**src/rtl/time_set_sequencer_if.sv**
```systemverilog
// Front-panel bundle between the button/1 Hz sources, the time counters and
// the time-set sequencer.
interface time_set_sequencer_if;
    logic       tick_1hz;
    logic       btn_mode;
    logic       btn_inc;
    logic       btn_confirm;
    logic       btn_cancel;
    logic [4:0] cur_hour;
    logic [5:0] cur_min;
    logic [5:0] cur_sec;
    logic       clock_pause;
    logic       load;
    logic [4:0] load_hour;
    logic [5:0] load_min;
    logic [5:0] load_sec;
    logic [4:0] alarm_hour;
    logic [5:0] alarm_min;
    logic [2:0] edit_field;

    modport master (
        output tick_1hz, btn_mode, btn_inc, btn_confirm, btn_cancel,
               cur_hour, cur_min, cur_sec,
        input  clock_pause, load, load_hour, load_min, load_sec,
               alarm_hour, alarm_min, edit_field
    );

    modport slave (
        input  tick_1hz, btn_mode, btn_inc, btn_confirm, btn_cancel,
               cur_hour, cur_min, cur_sec,
        output clock_pause, load, load_hour, load_min, load_sec,
               alarm_hour, alarm_min, edit_field
    );
endinterface

```
**src/rtl/time_set_sequencer.sv**
```systemverilog
// Edit-mode sequencer for clock time and alarm time: pauses the counters while
// clock fields are edited, issues a one-cycle load on confirm, owns the alarm.
module time_set_sequencer #(
    parameter int TIMEOUT_S          = 10,
    parameter int ALARM_HOUR_DEFAULT = 7,
    parameter int ALARM_MIN_DEFAULT  = 0
) (
    input  logic                clk_50m,
    input  logic                cr,
    time_set_sequencer_if.slave bus
);

    // Encoding doubles as the edit_field display code.
    typedef enum logic [2:0] {
        S_IDLE   = 3'd0,
        S_C_HOUR = 3'd1,
        S_C_MIN  = 3'd2,
        S_C_SEC  = 3'd3,
        S_A_HOUR = 3'd4,
        S_A_MIN  = 3'd5
    } state_t;

    localparam logic [7:0] TIMEOUT_L  = 8'(TIMEOUT_S);
    localparam logic [4:0] ALARM_H_RST = 5'(ALARM_HOUR_DEFAULT);
    localparam logic [5:0] ALARM_M_RST = 6'(ALARM_MIN_DEFAULT);

    function automatic logic [4:0] inc_hour(input logic [4:0] v);
        if (v >= 5'd23) inc_hour = 5'd0;
        else            inc_hour = v + 5'd1;
    endfunction

    function automatic logic [5:0] inc_sixty(input logic [5:0] v);
        if (v >= 6'd59) inc_sixty = 6'd0;
        else            inc_sixty = v + 6'd1;
    endfunction

    function automatic logic is_clock_state(input state_t s);
        is_clock_state = (s == S_C_HOUR) || (s == S_C_MIN) || (s == S_C_SEC);
    endfunction

    function automatic state_t advance(input state_t s);
        case (s)
            S_C_HOUR: advance = S_C_MIN;
            S_C_MIN:  advance = S_C_SEC;
            S_C_SEC:  advance = S_A_HOUR;
            S_A_HOUR: advance = S_A_MIN;
            default:  advance = S_IDLE;
        endcase
    endfunction

    state_t     state_r;
    state_t     next_s;
    logic       timeout_hit_s;
    logic [7:0] tmo_r;
    logic [4:0] e_h_r;
    logic [5:0] e_m_r;
    logic [5:0] e_s_r;
    logic [4:0] ea_h_r;
    logic [5:0] ea_m_r;
    logic       load_r;
    logic       pause_r;
    logic [2:0] field_r;
    logic [4:0] load_hour_r;
    logic [5:0] load_min_r;
    logic [5:0] load_sec_r;
    logic [4:0] alarm_hour_r;
    logic [5:0] alarm_min_r;

    // Next-state decode with cancel > confirm > mode > inc priority.
    always_comb begin
        next_s        = state_r;
        timeout_hit_s = ((tmo_r + 8'd1) == TIMEOUT_L);
        case (state_r)
            S_IDLE: begin
                if (bus.btn_mode) next_s = S_C_HOUR;
                else              next_s = S_IDLE;
            end
            S_C_HOUR, S_C_MIN, S_C_SEC, S_A_HOUR, S_A_MIN: begin
                if (bus.btn_cancel || bus.btn_confirm)  next_s = S_IDLE;
                else if (bus.btn_mode)                  next_s = advance(state_r);
                else if (bus.btn_inc)                   next_s = state_r;
                else if (bus.tick_1hz && timeout_hit_s) next_s = S_IDLE;
                else                                    next_s = state_r;
            end
            default: next_s = S_IDLE;
        endcase
    end

    // State, edit/alarm registers, timeout counter and all registered outputs.
    always_ff @(posedge clk_50m or posedge cr) begin
        if (cr) begin
            state_r      <= S_IDLE;
            tmo_r        <= 8'd0;
            e_h_r        <= 5'd0;
            e_m_r        <= 6'd0;
            e_s_r        <= 6'd0;
            ea_h_r       <= 5'd0;
            ea_m_r       <= 6'd0;
            load_r       <= 1'b0;
            pause_r      <= 1'b0;
            field_r      <= 3'd0;
            load_hour_r  <= 5'd0;
            load_min_r   <= 6'd0;
            load_sec_r   <= 6'd0;
            alarm_hour_r <= ALARM_H_RST;
            alarm_min_r  <= ALARM_M_RST;
        end else begin
            state_r <= next_s;
            field_r <= next_s;
            pause_r <= is_clock_state(next_s);
            load_r  <= 1'b0;
            if (state_r == S_IDLE) begin
                tmo_r <= 8'd0;
                if (bus.btn_mode) begin
                    e_h_r <= bus.cur_hour;
                    e_m_r <= bus.cur_min;
                    e_s_r <= bus.cur_sec;
                end else begin
                    e_h_r <= e_h_r;
                end
            end else if (bus.btn_cancel) begin
                tmo_r <= 8'd0;
            end else if (bus.btn_confirm) begin
                tmo_r <= 8'd0;
                if (is_clock_state(state_r)) begin
                    load_r      <= 1'b1;
                    load_hour_r <= e_h_r;
                    load_min_r  <= e_m_r;
                    load_sec_r  <= e_s_r;
                end else begin
                    alarm_hour_r <= ea_h_r;
                    alarm_min_r  <= ea_m_r;
                end
            end else if (bus.btn_mode) begin
                tmo_r <= 8'd0;
                // Entering alarm editing starts from the committed alarm time.
                if (state_r == S_C_SEC) begin
                    ea_h_r <= alarm_hour_r;
                    ea_m_r <= alarm_min_r;
                end else begin
                    ea_h_r <= ea_h_r;
                end
            end else if (bus.btn_inc) begin
                tmo_r <= 8'd0;
                case (state_r)
                    S_C_HOUR: e_h_r  <= inc_hour(e_h_r);
                    S_C_MIN:  e_m_r  <= inc_sixty(e_m_r);
                    S_C_SEC:  e_s_r  <= inc_sixty(e_s_r);
                    S_A_HOUR: ea_h_r <= inc_hour(ea_h_r);
                    S_A_MIN:  ea_m_r <= inc_sixty(ea_m_r);
                    default:  e_h_r  <= e_h_r;
                endcase
            end else if (bus.tick_1hz) begin
                if (timeout_hit_s) tmo_r <= 8'd0;
                else               tmo_r <= tmo_r + 8'd1;
            end else begin
                tmo_r <= tmo_r;
            end
        end
    end

    assign bus.clock_pause = pause_r;
    assign bus.load        = load_r;
    assign bus.load_hour   = load_hour_r;
    assign bus.load_min    = load_min_r;
    assign bus.load_sec    = load_sec_r;
    assign bus.alarm_hour  = alarm_hour_r;
    assign bus.alarm_min   = alarm_min_r;
    assign bus.edit_field  = field_r;

endmodule

```
**src/flat_wrapper.sv**
```systemverilog
// flat-port wrapper written by rule: the top's interface ports become plain ports
module time_set_sequencer_flat 
#(
    parameter int TIMEOUT_S          = 10,
    parameter int ALARM_HOUR_DEFAULT = 7,
    parameter int ALARM_MIN_DEFAULT  = 0
)
  (clk_50m, cr, bus_tick_1hz, bus_btn_mode, bus_btn_inc, bus_btn_confirm, bus_btn_cancel, bus_cur_hour, bus_cur_min, bus_cur_sec, bus_clock_pause, bus_load, bus_load_hour, bus_load_min, bus_load_sec, bus_alarm_hour, bus_alarm_min, bus_edit_field);
  time_set_sequencer_if bus_i ();
  input  logic clk_50m;
  input  logic cr;
  input wire logic [$bits(bus_i.tick_1hz)-1:0] bus_tick_1hz;
  input wire logic [$bits(bus_i.btn_mode)-1:0] bus_btn_mode;
  input wire logic [$bits(bus_i.btn_inc)-1:0] bus_btn_inc;
  input wire logic [$bits(bus_i.btn_confirm)-1:0] bus_btn_confirm;
  input wire logic [$bits(bus_i.btn_cancel)-1:0] bus_btn_cancel;
  input wire logic [$bits(bus_i.cur_hour)-1:0] bus_cur_hour;
  input wire logic [$bits(bus_i.cur_min)-1:0] bus_cur_min;
  input wire logic [$bits(bus_i.cur_sec)-1:0] bus_cur_sec;
  output wire logic [$bits(bus_i.clock_pause)-1:0] bus_clock_pause;
  output wire logic [$bits(bus_i.load)-1:0] bus_load;
  output wire logic [$bits(bus_i.load_hour)-1:0] bus_load_hour;
  output wire logic [$bits(bus_i.load_min)-1:0] bus_load_min;
  output wire logic [$bits(bus_i.load_sec)-1:0] bus_load_sec;
  output wire logic [$bits(bus_i.alarm_hour)-1:0] bus_alarm_hour;
  output wire logic [$bits(bus_i.alarm_min)-1:0] bus_alarm_min;
  output wire logic [$bits(bus_i.edit_field)-1:0] bus_edit_field;
  assign bus_i.tick_1hz = bus_tick_1hz;
  assign bus_i.btn_mode = bus_btn_mode;
  assign bus_i.btn_inc = bus_btn_inc;
  assign bus_i.btn_confirm = bus_btn_confirm;
  assign bus_i.btn_cancel = bus_btn_cancel;
  assign bus_i.cur_hour = bus_cur_hour;
  assign bus_i.cur_min = bus_cur_min;
  assign bus_i.cur_sec = bus_cur_sec;
  assign bus_clock_pause = bus_i.clock_pause;
  assign bus_load = bus_i.load;
  assign bus_load_hour = bus_i.load_hour;
  assign bus_load_min = bus_i.load_min;
  assign bus_load_sec = bus_i.load_sec;
  assign bus_alarm_hour = bus_i.alarm_hour;
  assign bus_alarm_min = bus_i.alarm_min;
  assign bus_edit_field = bus_i.edit_field;
  time_set_sequencer #(.TIMEOUT_S(TIMEOUT_S), .ALARM_HOUR_DEFAULT(ALARM_HOUR_DEFAULT), .ALARM_MIN_DEFAULT(ALARM_MIN_DEFAULT)) u_core (.clk_50m(clk_50m), .cr(cr), .bus(bus_i));
endmodule
```
**config.mk**
```make
export PLATFORM = asap7
export DESIGN_NAME = time_set_sequencer_flat
export DESIGN_NICKNAME = d
export VERILOG_FILES = /design/src/rtl/time_set_sequencer_if.sv /design/src/rtl/time_set_sequencer.sv /design/src/flat_wrapper.sv
export SDC_FILE = /design/constraint.sdc
export NUM_CORES = 1
export LEC_CHECK = 0
export BUFFER_PORTS_ARGS = -buffer_cell BUFx4_ASAP7_75t_R
export CAP_MARGIN = 5
export CORE_MARGIN = 2.5
export CORE_UTILIZATION = 40
export CORNER = WC
export DETAILED_ROUTE_END_ITERATION = 6
export GPL_TIMING_DRIVEN = 0
export PLACE_DENSITY = 0.57
export REMOVE_ABC_BUFFERS = 1
export SLEW_MARGIN = 5
export SYNTH_ARGS = -nofsm -noshare
export SYNTH_HDL_FRONTEND = slang
export SYNTH_SLANG_ARGS = --single-unit
```
**constraint.sdc**
```tcl
# times in ps, capacitances in fF
create_clock -name clk_50m -period 810 [get_ports clk_50m]
set_input_delay 243 -clock clk_50m [delete_from_list [all_inputs] [get_ports clk_50m]]
set_output_delay 243 -clock clk_50m [all_outputs]
set_load 1 [all_outputs]
```
**asap7_excerpts/config.mk**
```make
# Some lines of asap7/config.mk
# The design's config.mk overrides what is set with ?=.
export DONT_USE_CELLS          = *x1p*_ASAP7* *xp*_ASAP7*
export DONT_USE_CELLS          += SDF* ICG*
export MIN_ROUTING_LAYER       ?= M2
export MIN_CLK_ROUTING_LAYER   ?= M4
export MAX_ROUTING_LAYER       ?= M7
```
**asap7_excerpts/tech.lef**
```lef
# Some lines of asap7/lef/asap7_tech_1x_201209.lef
LAYER M2
  TYPE ROUTING ;
  DIRECTION HORIZONTAL ;
  WIDTH 0.018 ;
  PITCH 0.045 0.036 ;
END M2
LAYER M3
  TYPE ROUTING ;
  DIRECTION VERTICAL ;
  PITCH 0.036 ;
  WIDTH 0.018 ;
END M3
LAYER M4
  TYPE ROUTING ;
  DIRECTION HORIZONTAL ;
  PITCH 0.048 ;
  WIDTH 0.024 ;
END M4
LAYER M5
  TYPE ROUTING ;
  DIRECTION VERTICAL ;
  PITCH 0.048 ;
  WIDTH 0.024 ;
END M5
LAYER M6
  TYPE ROUTING ;
  DIRECTION HORIZONTAL ;
  PITCH 0.064 ;
  WIDTH 0.032 ;
END M6
LAYER M7
  TYPE ROUTING ;
  DIRECTION VERTICAL ;
  PITCH 0.064 ;
  WIDTH 0.032 ;
  TYPE ROUTING ;
  DIRECTION VERTICAL ;
END M7
# Some lines of asap7/lef/asap7sc7p5t_28_R_1x_220121a.lef
SITE asap7sc7p5t
  CLASS CORE ;
  SIZE 0.054 BY 0.270 ;
END asap7sc7p5t
```
**asap7_excerpts/setRC.tcl**
```tcl
# Some lines of asap7/setRC.tcl
# kohm/um and fF/um, for estimates until the routed wires are extracted.
set_layer_rc -layer M2 -resistance 4.62311E-02 -capacitance 1.84542E-01
set_layer_rc -layer M3 -resistance 3.63251E-02 -capacitance 1.53955E-01
set_layer_rc -layer M4 -resistance 2.03083E-02 -capacitance 1.89434E-01
set_layer_rc -layer M5 -resistance 1.93005E-02 -capacitance 1.71593E-01
set_layer_rc -layer M6 -resistance 1.18619E-02 -capacitance 1.76146E-01
set_layer_rc -layer M7 -resistance 1.25311E-02 -capacitance 1.47030E-01
set_wire_rc -signal -resistance 3.23151E-02 -capacitance 1.73323E-01
set_wire_rc -clock -resistance 5.13971E-02 -capacitance 1.44549E-01
```
**asap7_excerpts/cells.lib**
```liberty
/* Excerpt of the cell library that the flow read, with its values unchanged. Cells: for some kinds
   of gate, the type with the most instances after synthesis (run 1). Some cells of the worst setup
   path after layout (run 1) are included. Delay tables are given for some arcs of that path, cut to
   the rows and columns near its slews and loads. The other tables are samples, cut to their first
   index points. Units and nominal conditions, the same in each file, are given once. Everything
   else is left out. */
/* asap7/lib/NLDM/asap7sc7p5t_INVBUF_RVT_SS_nldm_220122.lib.gz */
library (asap7sc7p5t_INVBUF_RVT_SS_nldm_211120) {
  delay_model : table_lookup;
  capacitive_load_unit (1,ff);
  leakage_power_unit : "1pW";
  time_unit : "1ps";
  voltage_unit : "1V";
  nom_temperature : 100;
  nom_voltage : 0.63;
  operating_conditions (PVT_0P63V_100C) {
    process : 1;
    temperature : 100;
    voltage : 0.63;
  }
  lu_table_template (delay_template_7x7_x1) {
    variable_1 : input_net_transition;
    variable_2 : total_output_net_capacitance;
  }
  cell (BUFx4_ASAP7_75t_R) {
    area : 0.10206;
    pin (Y) {
      direction : output;
      function : "A";
      timing () {
        related_pin : "A";
        timing_sense : positive_unate;
        timing_type : combinational;
        cell_rise (delay_template_7x7_x1) {
          index_1 ("80, 160, 320");
          index_2 ("2.88, 5.76");
          values ( \
            "59.8078, 65.8752", \
            "78.3359, 84.8688", \
            "103.817, 111.04" \
          );
        }
      }
    }
    pin (A) {
      direction : input;
      capacitance : 0.511385;
    }
  }
  cell (INVx1_ASAP7_75t_R) {
    area : 0.04374;
    leakage_power () {
      value : 707.158;
    }
    pin (Y) {
      direction : output;
      function : "!A";
      timing () {
        related_pin : "A";
        timing_sense : negative_unate;
        timing_type : combinational;
        cell_rise (delay_template_7x7_x1) {
          index_1 ("80, 160");
          index_2 ("11.52, 23.04");
          values ( \
            "107.323, 180.453", \
            "137.845, 211.234" \
          );
        }
      }
    }
    pin (A) {
      direction : input;
      capacitance : 0.578766;
    }
  }
}
/* asap7/lib/NLDM/asap7sc7p5t_OA_RVT_SS_nldm_211120.lib.gz */
library (asap7sc7p5t_OA_RVT_SS_nldm_211120) {
  power_lut_template (power_template_7x7_x1) {
    variable_1 : input_transition_time;
    variable_2 : total_output_net_capacitance;
  }
  cell (OA21x2_ASAP7_75t_R) {
    area : 0.10206;
    leakage_power () {
      value : 2495.68;
    }
    pin (Y) {
      direction : output;
      function : "(A1 * B) + (A2 * B)";
      internal_power () {
        related_pin : "B";
        when : "(!A1 * A2)";
        rise_power (power_template_7x7_x1) {
          index_1 ("5, 10, 20");
          index_2 ("1.44, 2.88, 5.76");
          values ( \
            "0.137654, 0.143701, 0.149335", \
            "0.135728, 0.141562, 0.147293", \
            "0.132475, 0.137758, 0.143481" \
          );
        }
      }
    }
    pin (A1) {
      direction : input;
      capacitance : 0.513005;
    }
    pin (A2) {
      direction : input;
      capacitance : 0.542924;
    }
    pin (B) {
      direction : input;
      capacitance : 0.531608;
    }
  }
}
/* asap7/lib/NLDM/asap7sc7p5t_SEQ_RVT_SS_nldm_220123.lib */
library (asap7sc7p5t_SEQ_RVT_SS_nldm_220123) {
  lu_table_template (delay_template_7x7) {
    variable_1 : input_net_transition;
    variable_2 : total_output_net_capacitance;
  }
  power_lut_template (passive_power_template_7x1) {
    variable_1 : input_transition_time;
  }
  cell (DFFASRHQNx1_ASAP7_75t_R) {
    area : 0.37908;
    leakage_power () {
      value : 4004.39;
    }
    pin (QN) {
      direction : output;
      function : "IQN";
      timing () {
        related_pin : "CLK";
        timing_sense : non_unate;
        timing_type : rising_edge;
        cell_fall (delay_template_7x7) {
          index_1 ("10, 20, 40, 80");
          index_2 ("2.88, 5.76, 11.52");
          values ( \
            "105.75, 126.286, 158.988", \
            "109.433, 129.978, 162.66", \
            "116.347, 136.878, 169.595", \
            "127.4, 147.952, 180.674" \
          );
        }
      }
    }
    pin (CLK) {
      direction : input;
      capacitance : 0.433982;
      internal_power () {
        when : "(!D * !RESETN * !SETN * !QN)";
        rise_power (passive_power_template_7x1) {
          index_1 ("5, 10, 20");
          values ( \
            "0.212268, 0.210696, 0.208206" \
          );
        }
      }
    }
    pin (D) {
      direction : input;
      capacitance : 0.527811;
    }
    pin (RESETN) {
      direction : input;
      capacitance : 0.704025;
    }
    pin (SETN) {
      direction : input;
      capacitance : 1.02641;
    }
    ff (IQN,IQNN) {
      clear : "!SETN";
      clocked_on : "CLK";
      next_state : "!D";
      preset : "!RESETN";
    }
  }
}
```
The excerpt's cells in the synthesized netlist (run 1)
- cells by type (cell ; count ; area (sq um)):
    INVx1 ; 74 ; 3.237
    DFFASRHQNx1 ; 69 ; 26.157
    OA21x2 ; 55 ; 5.613
    other types (33) ; 241 ; 24.757
    total ; 439 ; 59.763

Slew, load and delay along the final worst setup path (run 1)
Extracted parasitics: loads include the wires, and delays are computed at the effective capacitance, not at the whole load.
- kind: flip-flop to output port
- clock arrival at the launching flip-flop: 91.8 ps
- arc by arc (cell ; timing arc ; edges ; wire delay to the input (ps) ; input slew (ps) ; load capacitance (fF) ; arc delay (ps)):
    DFFASRHQNx1 ; CLK to QN ; rise to fall ; 0.0 ; 34.5 ; 7.94 ; 146.6
    INVx1 ; A to Y ; fall to rise ; 1.0 ; 112.2 ; 15.33 ; 142.7
    BUFx4 ; A to Y ; rise to rise ; 2.3 ; 240.0 ; 1.28 ; 87.3
- arrival time: 471.8 ps
- data required time: 567.0 ps
- path slack: 95.2 ps

==> results of run 1 <==
[registers in the layout (all words and copies together) (netlist names), 6 cells and up]
signal,cells
u_core.e_s_r,6
u_core.ea_m_r,6
u_core.e_m_r,6
u_core.bus.load_min,6
u_core.bus.load_sec,6
u_core.tmo_r,8
u_core.bus.alarm_min,6
[layout make-up]
type                       count  area, sq um  area share, %
clock buffer                  14         1.82           2.54
clock inverter                 2        0.146          0.203
inverter                      74         3.28           4.56
multi-input combinational    270         28.2           39.3
sequential                    69         26.2           36.4
tap                           88         2.57           3.57
tie                           69         3.02           4.20
timing repair buffer          60         6.65           9.25
[cells in the mapped netlist (all sizes together)]
cell / number
AND2: 15
AND3: 6
AND4: 6
AND5: 3
AO21: 30
AO211: 2
AO22: 11
AO221: 6
AO31: 1
AO32: 16
AOI21: 3
AOI211: 2
AOI22: 1
AOI221: 1
BUF: 25
DFFASRHQN: 69
INV: 74
NAND2: 24
NAND3: 1
NOR2: 18
NOR3: 3
OA21: 55
OA211: 4
OA22: 1
OAI21: 11
OAI22: 1
OR2: 5
OR3: 29
OR4: 6
OR5: 3
TIEHI: 1
XNOR2: 3
XOR2: 3
[placed cells by master (no fill, tap or decap), types with 11 or more instances in the layout]
master | netlist | final
INVx1 | 74 | 73
OAI21x1 | 11 | 11
AO32x1 | 16 | 16
BUFx4 | 0 | 65
NOR2x1 | 18 | 18
AO22x1 | 11 | 11
OR3x1 | 29 | 29
OA21x2 | 55 | 55
DFFASRHQNx1 | 69 | 69
AND2x2 | 15 | 15
TIEHIx1 | 1 | 69
NAND2x1 | 24 | 24
AO21x1 | 30 | 30
[kinds of logic (layout without fill, tap and decap cells)]
logic type / after synthesis / in the layout
buffers and inverters: 99 / 150
and+or+nand+nor: 119 / 119
DFF: 69 / 69
xor gates and xnor gates: 6 / 6
AOI/OAI and AO/OA: 145 / 145
other: 1 / 69
[routing by layer]
layer	up-vias	wire length, microns
M4	51	84
M5	0	61
M6	0	0
M3	179	617
M2	2505	544
M7	-	0
M1	1674	-
[power breakdown]
part	total [uW]	switching (uW)	internal, uW
Combinational	65.7	28.7	36.5
Clock	61.7	28.3	33.4
Sequential	90.4	11.9	78.4
Total	218	68.8	148
[metrics by stage]
stage                     total power (uW)  utilization [%]  setup slack, ps
after detailed placement               158             48.4              131
after CTS                              220             49.8             86.3
after global routing                   227             49.8             68.1
final                                  218             49.8             95.2
after global placement                 157             47.8            -41.7
after floorplan                        135                -              139
[worst register-to-register path, delay by kind of cell, from the launching register on]
| kind | cells | stage delay [ps] |
|---|---|---|
| simple gates | 3 | 325 |
| flops | 1 | 159 |
| compound gates | 1 | 83 |
[path summary, 6_finish.rpt]
path | from | to | slack (ps) | cells past startpoint
min in group asynchronous | cr | u_core.bus.load_sec[4]$_DFFE_PP0P_ | 174 | 2
worst min-delay path | u_core.bus.alarm_hour[4]$_DFFE_PP0P_ | u_core.ea_h_r[4]$_DFFE_PP0P_ | 104 | 2
worst max-delay path | u_core.state_r[2]$_DFF_PP0_ | bus_edit_field[2] | 95 | 2
worst min register to register | u_core.bus.alarm_hour[4]$_DFFE_PP0P_ | u_core.ea_h_r[4]$_DFFE_PP0P_ | 104 | 2
max in group asynchronous | cr | u_core.bus.alarm_hour[1]$_DFFE_PP1P_ | 527 | 3
worst max register to register | u_core.state_r[1]$_DFF_PP0_ | u_core.bus.load_hour[4]$_DFFE_PP0P_ | 216 | 4
==> reports/summary.md, run 1 <==
For this run, global-route usage on M3 was measured as 10.2%. Headroom to the max-slew limit came out at 14.4%. The run gives 59.8 sq um as the post-synth design cell area. Each instance of the synthesized netlist takes up on average 0.136 sq um.

The dominant combinational cell family by area after synthesis is compound AO/OA/AOI/OAI gates. The run gives 0 as the final hold violation count. Detailed placement ended at an HPWL of 954 microns. The placer congestion estimate was 0.549; the worst hold margin was 104 ps. The critical path's top delay family is buffers and inverters. The setup path with the least slack is of type flop to primary output. The number of buffers inserted by port buffering came out at 56.

The initial utilization of the core area, before any placement, comes to 41.4%. The logs give 1310 microns for the total length of routed wires and 0 for the number of setup buffers added after CTS. TritonCTS built the clock tree.

In this run, placement finished with an instance count of 630. For this design the ratio of total power to cell area is 3030 nW/um^2. The count of final max-slew check failures was 0; the die extent in y was 17.2 microns. The antenna diode count was 0; the count of antenna-violating nets left after detailed routing was 0. The final net count was 577; the clock-pin slew on the worst setup and hold paths was 35 ps. The logs give 2 for the maximum buffer depth of the clock tree and 0.735 uW for the static leakage. The largest net degree at the start of global routing is 28, and the average detailed-routed wire length per instance is 2.02 microns.

The worst hold path belongs to the class flop to flop. DFFASRHQNx1 takes more of the synthesized area than any other cell. Summing the areas of all and, or, nand and nor instances in the mapped netlist gives 18.5% of the synthesized area. The run gives 6.79 ps as the final worst clock skew. Of the total synthesized cell area, the portion taken by XOR and XNOR cells is 1.61%.

Once placement finished, the instance area stood at 69.9 sq um. The area share of fa/ha/maj cells after synthesis came out at 0%. The iteration-0 DRC count of the detailed router was 197. Busiest layer in global routing: M2. The transition time at the pin with the least slew margin works out to 274 ps.

After global routing the overflow that remains totals 0. For this run, the total global-route usage over all layers was measured as 5.36%. For this run, global-route usage on M2 was measured as 12.1%. The cts-stage hold buffer count was 0. By area the synthesized netlist is led by DFFASRHQNx1 44%, OA21x2 9.4%, INVx1 5.4%.

For this run, global-route usage on M4 was measured as 1.54%. For this run, the register share of the synthesized area comes to 43.8%. Fraction of final layout cells sized beyond drive strength 1: 29.9%. Setup violations remaining at the end of the flow were counted as 0. The H-tree generated during clock tree synthesis spans 3 levels. After filler insertion, the fill cell instance count of the layout stands at 820.

The run gives 69 as the sink count of the clock tree. In this run the clock root is driven by a BUFx4. In this run, distinct cell masters in the synthesized netlist total 36. The DRC violations left is 0, and the number of vias per cell after detailed routing is 6.83. For the first-pass iteration count of the detailed router, the log shows 4. The peak per-stage delay on the critical path is 147 ps, and the die boundary width is 17.2 microns.

The sort of element at the end of the critical path was a primary output. The clock latency on the worst-skew pair is 93 ps, and the die area is 297 sq um. The run gives 472 ps as the arrival time at the worst endpoint. The final critical path time including I/O delays and setup is 715 ps, and the count of buffer and inverter cells on the critical path is 2. The flow ran to the end, and the final reports show no timing, DRC or antenna violations. The synthesized design devotes to its leading area cell type 43.8% of total area. The data required time of the critical path is 567 ps.

The first global-routing pass estimated 2090 microns of wire. For this design, the slowest cell found on the critical path is DFFASRHQNx1. The worst setup path is launched from a flop. Setup repair after global routing left no endpoint under its margin.

With fillers left out, the area of the finished cells amounts to 71.9 sq um. Of all nets on the critical path, the largest fanout is 20. The run gives 1 as the total number of yosys warnings. The number of cells in the finished layout apart from fillers is 646, and the synthesis-to-finish area growth is 20.3%. Based on the critical path, the design can be clocked at up to 1.40 GHz. In this run, post-CTS repair resized a total of 0 instances. Walking the worst path, the cells encountered are INVx1 -> BUFx4. Maximum vdd drop: 0.000858 V.

The I/O pin count is 57. The logs give 0 ps for the sum of negative setup slack and 44 for the number of rows created at floorplan. The synthesized netlist devotes 27.1% of its cell area to compound gates.

After layout, the worst path uses 88.2% of the clock period. In the synthesized netlist, the number of instances is 439. The via count of the first global-routing pass was 4,108; the number of clock buffers inserted by TritonCTS was 9.

Summing over every cut layer, the via total after detailed routing is 4,409. The region available for standard cell placement spans 144 sq um. The number of storage elements in the synthesis netlist was 69; the count of max-cap constraint violations was 0.
Power figures use the tool's default switching activity.
==> run 2, diff against run 1 <==
--- a/config.mk
+++ b/config.mk
@@ -12,7 +12,7 @@
 export CORNER = WC
 export DETAILED_ROUTE_END_ITERATION = 6
 export GPL_TIMING_DRIVEN = 0
-export PLACE_DENSITY = 0.57
+export PLACE_DENSITY = 0.59
 export REMOVE_ABC_BUFFERS = 1
 export SLEW_MARGIN = 5
 export SYNTH_ARGS = -nofsm -noshare
==> constraint.sdc (replaced) <==
# times in ps, capacitances in fF
create_clock -name clk_50m -period 581 [get_ports clk_50m]
set_input_delay 174.3 -clock clk_50m [delete_from_list [all_inputs] [get_ports clk_50m]]
set_output_delay 174.3 -clock clk_50m [all_outputs]
set_load 1 [all_outputs]
==> reports/summary.md, run 2 (synthesis results as in run 1) <==
The flow ran to the end, and the final reports show no timing, DRC or antenna violations. The path class of the tightest hold or removal check is primary input to asynchronous set/reset pin. For this run, the slowest stage of the critical path takes 155 ps. In this run switching power makes up 33.4% of total power.

The routed design has 1280 microns of wire. The post-route netlist has 30.8% of its cells at a drive strength greater than 1. The fmax was 1.84 GHz.

The first global-routing pass estimated 2030 microns of wire. Count of antenna-violating nets left after detailed routing: 0. Clock tree root buffer cell: BUFx4.

The longest clock path from root to sink contains 2 buffers. Summed over all nets, the switching power comes to 97.7 uW. For the pin with the worst max-slew slack, the measured transition is 189 ps. The tools report the sort of element at the end of the critical path as a flop. STA classifies the critical path startpoint as a flop. In this run the count of I/O pins placed on the die edge is 57. The run gives 939 microns as the sum of net half-perimeters after detailed placement. The overall overflow remaining after global route was 0.

The synthesis-to-finish area growth works out to 20.4%. In this run, the clock network consumes 25.8% of the power. The final number of setup-violating endpoints is 0. The final critical path time including I/O delays and setup came out at 543 ps. The fraction of the cycle the final worst path needs works out to 93.5%. The number of flip-flops in the largest register is 8, and the post-layout total power is 293 uW. The first-pass iteration count of the detailed router is 4, and the highest net fanout along the worst path is 22.

At the worst endpoint, the required time is 646 ps. Die extent in y: 17.2 microns. The tools report the share of total power in combinational logic as 31.2%. The analysis attributes to cell leakage a power of 0.740 uW. The commonest non-fill, non-tap cell in the layout was INVx1.

The headroom to the max-slew limit is 41.0%. The run gives 49.9% as the final core utilization. For the worst setup path, the data arrival time is 608 ps.

After detailed routing, the number of remaining DRC violations is 0. TritonCTS built the clock tree. After the first detailed-routing iteration, the DRC count stood at 184. For this block, the via count after detailed routing is 4,412. Setup repair after global routing left no endpoint under its margin. The filler cells instantiated in the layout total 765.

The average detailed-routed wire length per instance is 1.98 microns, and the overall global routing resource usage is 5.20%. The number of clock buffers added by TritonCTS is 9. The via count of the first global-routing pass is 3,953, and the number of rows created at floorplan is 44.

The die boundary width is 17.2 microns, and the number of levels in the clock H-tree is 3. The initial utilization of the core area, before any placement, comes to 41.4%. The tree built by TritonCTS fans out to 69 sinks. Ranked by flip-flop count, first place goes to u_core.tmo_r. In this run the power density over the cells is 4060 nW/um^2. The later pin in the worst-skew pair is clocked with a latency of 94 ps. The final net count is 580, and the cts-stage hold buffer count is 0. 0 antenna diodes ended up in the layout. Library cell contributing the largest single delay on the critical path: DFFASRHQNx1.

IR analysis of the VDD net gives a maximum drop of 0.00117 V. The number of vias per cell after detailed routing works out to 6.80. Internal power comes to 194 uW. Setup slack on the worst reg-to-reg path comes out at 38 ps.

Walking the worst path, the cells encountered are AND2x2 -> OR3x1 -> NOR2x2 -> NAND2x1 -> OA21x2. For the final hold violation count, the log shows 0. The run gives 0.565 as the placer congestion estimate. The critical path contains buffers and inverters numbering 0 combined. Hold is met by 100 ps. The cell family contributing the most delay on the critical path is simple AND/OR/NAND/NOR gates. Final critical-path setup slack: 38.0 ps. The logs give 43.0% for the fraction of power consumed by sequential logic and 0 ps for the sum of negative setup slack. Clock-pin slew on the worst setup and hold paths: 36 ps.

In the layout the commonest cells are 72 x INVx1, 69 x DFFASRHQNx1, 69 x TIEHIx1. The core region is 144 sq um. The die area is 297 sq um. Entering global routing, the biggest net connects 34 pins. The tools report the worst-case setup slack after placement as -35.5 ps.

Type of the worst setup path: flop to flop. The count of final max-slew check failures is 0, and the number of buffers inserted by port buffering is 56. On the final layout, the worst clock skew is 7.28 ps.

Max-cap violations in this run came to 0.
-- run 2: cell types whose count changed in the layout (fill, tap and decap cells not counted), sizes merged --
cell and delta:
INV +3
-- run 2: final cells by class --
class / instances / area (sq um) / area share [%]
Multi-Input combinational cell: 270 / 28.3 / 39.3
Sequential cell: 69 / 26.2 / 36.3
Timing Repair Buffer: 63 / 6.94 / 9.64
Inverter: 74 / 3.31 / 4.60
Tie cell: 69 / 3.02 / 4.19
Tap cell: 88 / 2.57 / 3.56
Clock buffer: 11 / 1.27 / 1.76
Clock inverter: 5 / 0.408 / 0.567
-- run 2: timing repair --
item,4_1_cts,5_1_grt
setup endpoints to repair,18,3
setup buffers,0,3
resized for setup,3,1
-- run 2: path summary, 6_finish.rpt --
check                                                   start                                  end  cells past startpoint
max                               u_core.state_r[0]$_DFF_PP0_  u_core.bus.load_hour[4]$_DFFE_PP0P_                      5
min                                                        cr          u_core.tmo_r[2]$_DFFE_PP0P_                      2
max reg2reg                       u_core.state_r[0]$_DFF_PP0_  u_core.bus.load_hour[4]$_DFFE_PP0P_                      5
min reg2reg                u_core.bus.load_min[5]$_DFFE_PP0P_   u_core.bus.load_min[5]$_DFFE_PP0P_                      2
max in group asynchronous                                  cr          u_core.e_s_r[2]$_DFFE_PP0P_                      4
min in group clk_50m       u_core.bus.load_min[5]$_DFFE_PP0P_   u_core.bus.load_min[5]$_DFFE_PP0P_                      2
-- run 2: routing by layer --
metal | global-route usage [%] | wire length, microns
M7 | 0 | 0
M6 | 0 | 0
M5 | 2.28 | 65
M4 | 1.59 | 89
M3 | 9.51 | 594
M2 | 12.0 | 533
-- run 2: stage by stage --
| stage | area [sq um] | instances |
|---|---|---|
| 3_5_place_dp | 69.9 | 630 |
| 4_1_cts | 71.7 | 646 |
| 2_1_floorplan | 60.7 | 482 |
| 5_1_grt | 72.0 | 649 |
| 3_3_place_gp | 68.9 | 626 |
| 6_report | 72.0 | 649 |
-- run 2: power groups by stage --
stage                     combinational [uW]  clock (uW)  sequential [uW]
after floorplan                         62.2           0              126
final                                   91.2        75.6              126
after CTS                               92.4        76.7              126
after global placement                  90.0           0              128
after global routing                    97.1        80.6              127
after detailed placement                92.0           0              128
==> run 3, diff against run 2 <==
--- a/config.mk
+++ b/config.mk
@@ -5,16 +5,17 @@
 export SDC_FILE = /design/constraint.sdc
 export NUM_CORES = 1
 export LEC_CHECK = 0
-export BUFFER_PORTS_ARGS = -buffer_cell BUFx4_ASAP7_75t_R
 export CAP_MARGIN = 5
 export CORE_MARGIN = 2.5
 export CORE_UTILIZATION = 40
 export CORNER = WC
 export DETAILED_ROUTE_END_ITERATION = 6
+export DONT_BUFFER_PORTS = 1
 export GPL_TIMING_DRIVEN = 0
-export PLACE_DENSITY = 0.59
+export PLACE_DENSITY = 0.56
 export REMOVE_ABC_BUFFERS = 1
 export SLEW_MARGIN = 5
 export SYNTH_ARGS = -nofsm -noshare
 export SYNTH_HDL_FRONTEND = slang
 export SYNTH_SLANG_ARGS = --single-unit
+export TNS_END_PERCENT = 5
==> reports/summary.md, run 3 (synthesis results as in run 1) <==
The smallest clock period supported by the final layout is computed as 540 ps. Leaving out fill and tap cells, the most frequent cells in the layout are 72 x INVx1, 69 x DFFASRHQNx1, 69 x TIEHIx1. The initialized floorplan defines 44 standard-cell rows. The final hold violation count is 0, and the largest net degree at the start of global routing is 30.

Max-cap violations in this run came to 0. The first-pass iteration count of the detailed router is 4, and the die extent in y is 17.2 microns. STA classifies the critical path startpoint as a flop. Leaving out fill and tap cells, the most frequent cell in the layout is INVx1. The congestion estimate from routability-driven global placement came to 0.561. Cells with a size suffix above 1 make up 22.7% of the layout.

Once routing completed, OpenROAD measured the worst setup slack at 41.3 ps. The I/O pin count came out at 57. The die area was 297 sq um; the global-route wire length before repair was 2020 microns. The maximum vdd drop is 0.00109 V. For the via count of the first global-routing pass, the log shows 3,816. The tools report the maximum buffer depth of the clock tree as 2. The flow ran to the end, and the final reports show no timing, DRC or antenna violations.

Of all nets on the critical path, the largest fanout is 22. Detailed placement ended at an HPWL of 935 microns. The register with the most flip-flops in the layout has 8 of them. The count of nets left with antenna violations once routing finished came out at 0. For the final database, setup skew stands at 7.17 ps.

The H-tree was split into 3 levels. TritonCTS built the clock tree. The repair_antennas step left the layout with diodes totalling 0. Setup violations remaining at the end of the flow were counted as 0.

The power density of the placed cells was 4090 nW/um^2. The overall overflow remaining after global route was 0. For the number of clock buffers inserted by TritonCTS, the log shows 9. STA classifies the critical path endpoint as a flop. At the worst endpoint, the required time is 648 ps. The logs give 0 for the number of setup buffers added after CTS and 5.25% for the overall global routing resource usage. Summed over all cells, the static leakage comes to 0.605 uW. The count of final max-slew check failures is 0. The run gives 4,242 as the total via count in the routed design.

The number of vias per cell after detailed routing works out to 7.19. The logs give 0 for the DRC violations left and 41.4% for the initial core utilization. Clock tree root buffer cell: BUFx4. For the sink count of the clock tree, the log shows 69.

The die boundary width is 17.2 microns. Data arrives at the worst endpoint at 607 ps. Timing analysis after detailed placement gives a worst setup slack of -32.9 ps. Buffers inserted to repair hold after CTS numbered 0.

Dividing the detail-routed wire length by the instance count gives 2.17 microns. The clock reaches the later pin of the worst-skew pair after 95 ps. In the finished design, the share of the clock period the worst path needs comes to 92.9%. The clock-pin slew on the worst setup and hold paths is 40 ps, and the post-cts gate resize count is 2. Type of the worst setup path: flop to flop. The fmax was 1.85 GHz.

The final net count is 521, and the synthesis-to-finish area growth is 10.6%. The largest register by flop count was u_core.tmo_r. Hold is met by 62.3 ps. The routed design has 1280 microns of wire. The headroom to the max-slew limit came out at 43.1%. At the pin with the least slew margin, the transition time is 182 ps. After floorplanning, the core was sized to cover 144 sq um. The path class of the tightest hold or removal check is primary input to asynchronous set/reset pin. Setup repair after global routing left no endpoint under its margin. The final core utilization was 45.8%. The iteration-0 DRC count of the detailed router is 108, and the number of buffers inserted by port buffering is 0.
run 3: changes by cell type in the layout (fill, tap and decap cells not counted):
cell          change
BUFx4            -56
INVx4             -3
BUFx2             -2
BUFx8             -2
INVx5             +2
INVx6             +2
BUFx6f            -1
CKINVDCx5p33      +1
INVx2             +1
INVx3             -1
run 3: layout make-up:
type / instances / area [sq um]
clock buffers: 9 / 0.919
clock inverters: 7 / 0.919
fillers: 775 / 78.2
inverters: 74 / 3.28
multi-input cells: 270 / 28.3
flip-flops and latches: 69 / 26.2
well taps: 88 / 2.57
tie cells: 69 / 3.02
repair buffers: 4 / 0.933
run 3: power by group:
group / internal [uW] / switching, uW
registers: 109 / 16.4
logic: 34.4 / 36.0
clock network: 28.0 / 46.1
total: 172 / 98.5
run 3: path summary, 6_finish.rpt:
kind | slack [ps] | start | depth (start not counted) | endpoint
max | 41 | u_core.state_r[0]$_DFF_PP0_ | 5 | u_core.bus.load_hour[4]$_DFFE_PP0P_
min | 62 | cr | 1 | u_core.e_h_r[0]$_DFFE_PP0P_
max reg2reg | 41 | u_core.state_r[0]$_DFF_PP0_ | 5 | u_core.bus.load_hour[4]$_DFFE_PP0P_
min reg2reg | 105 | u_core.ea_h_r[4]$_DFFE_PP0P_ | 1 | u_core.ea_h_r[4]$_DFFE_PP0P_
max in group asynchronous | 405 | cr | 2 | u_core.bus.alarm_hour[0]$_DFFE_PP1P_
min in group clk_50m | 73 | bus_tick_1hz | 1 | u_core.tmo_r[6]$_DFFE_PP0P_
run 3: stage by stage:
stage | cells | cell area, sq um | total power (uW) | setup TNS, ps
final | 590 | 66.1 | 271 | 0
after global routing | 590 | 66.1 | 284 | 0
after CTS | 590 | 66.1 | 274 | 0
after detailed placement | 574 | 64.2 | 200 | -405
after global placement | 570 | 63.2 | 198 | -2269
after floorplan | 482 | 60.7 | 188 | -63.0
run 3: critical path, cell delays in order, from the launching register on:
cell and delay [ps]:
DFFASRHQNx1 157, AND2x2 67, OR3x1 99, NOR2x2 104, NAND2x1 37, OA21x2 37
run 3: routing by layer:
| layer | up-vias | part of all wire [%] | wire length [microns] | GRT usage [%] |
|---|---|---|---|---|
| M1 | 1562 | - | - | - |
| M2 | 2386 | 39 | 496 | 11.3 |
| M3 | 236 | 44 | 567 | 9.26 |
| M4 | 58 | 10 | 133 | 2.44 |
| M5 | 0 | 6.6 | 84 | 2.91 |
| M6 | 0 | 0 | 0 | 0 |
| M7 | - | 0 | 0 | 0 |
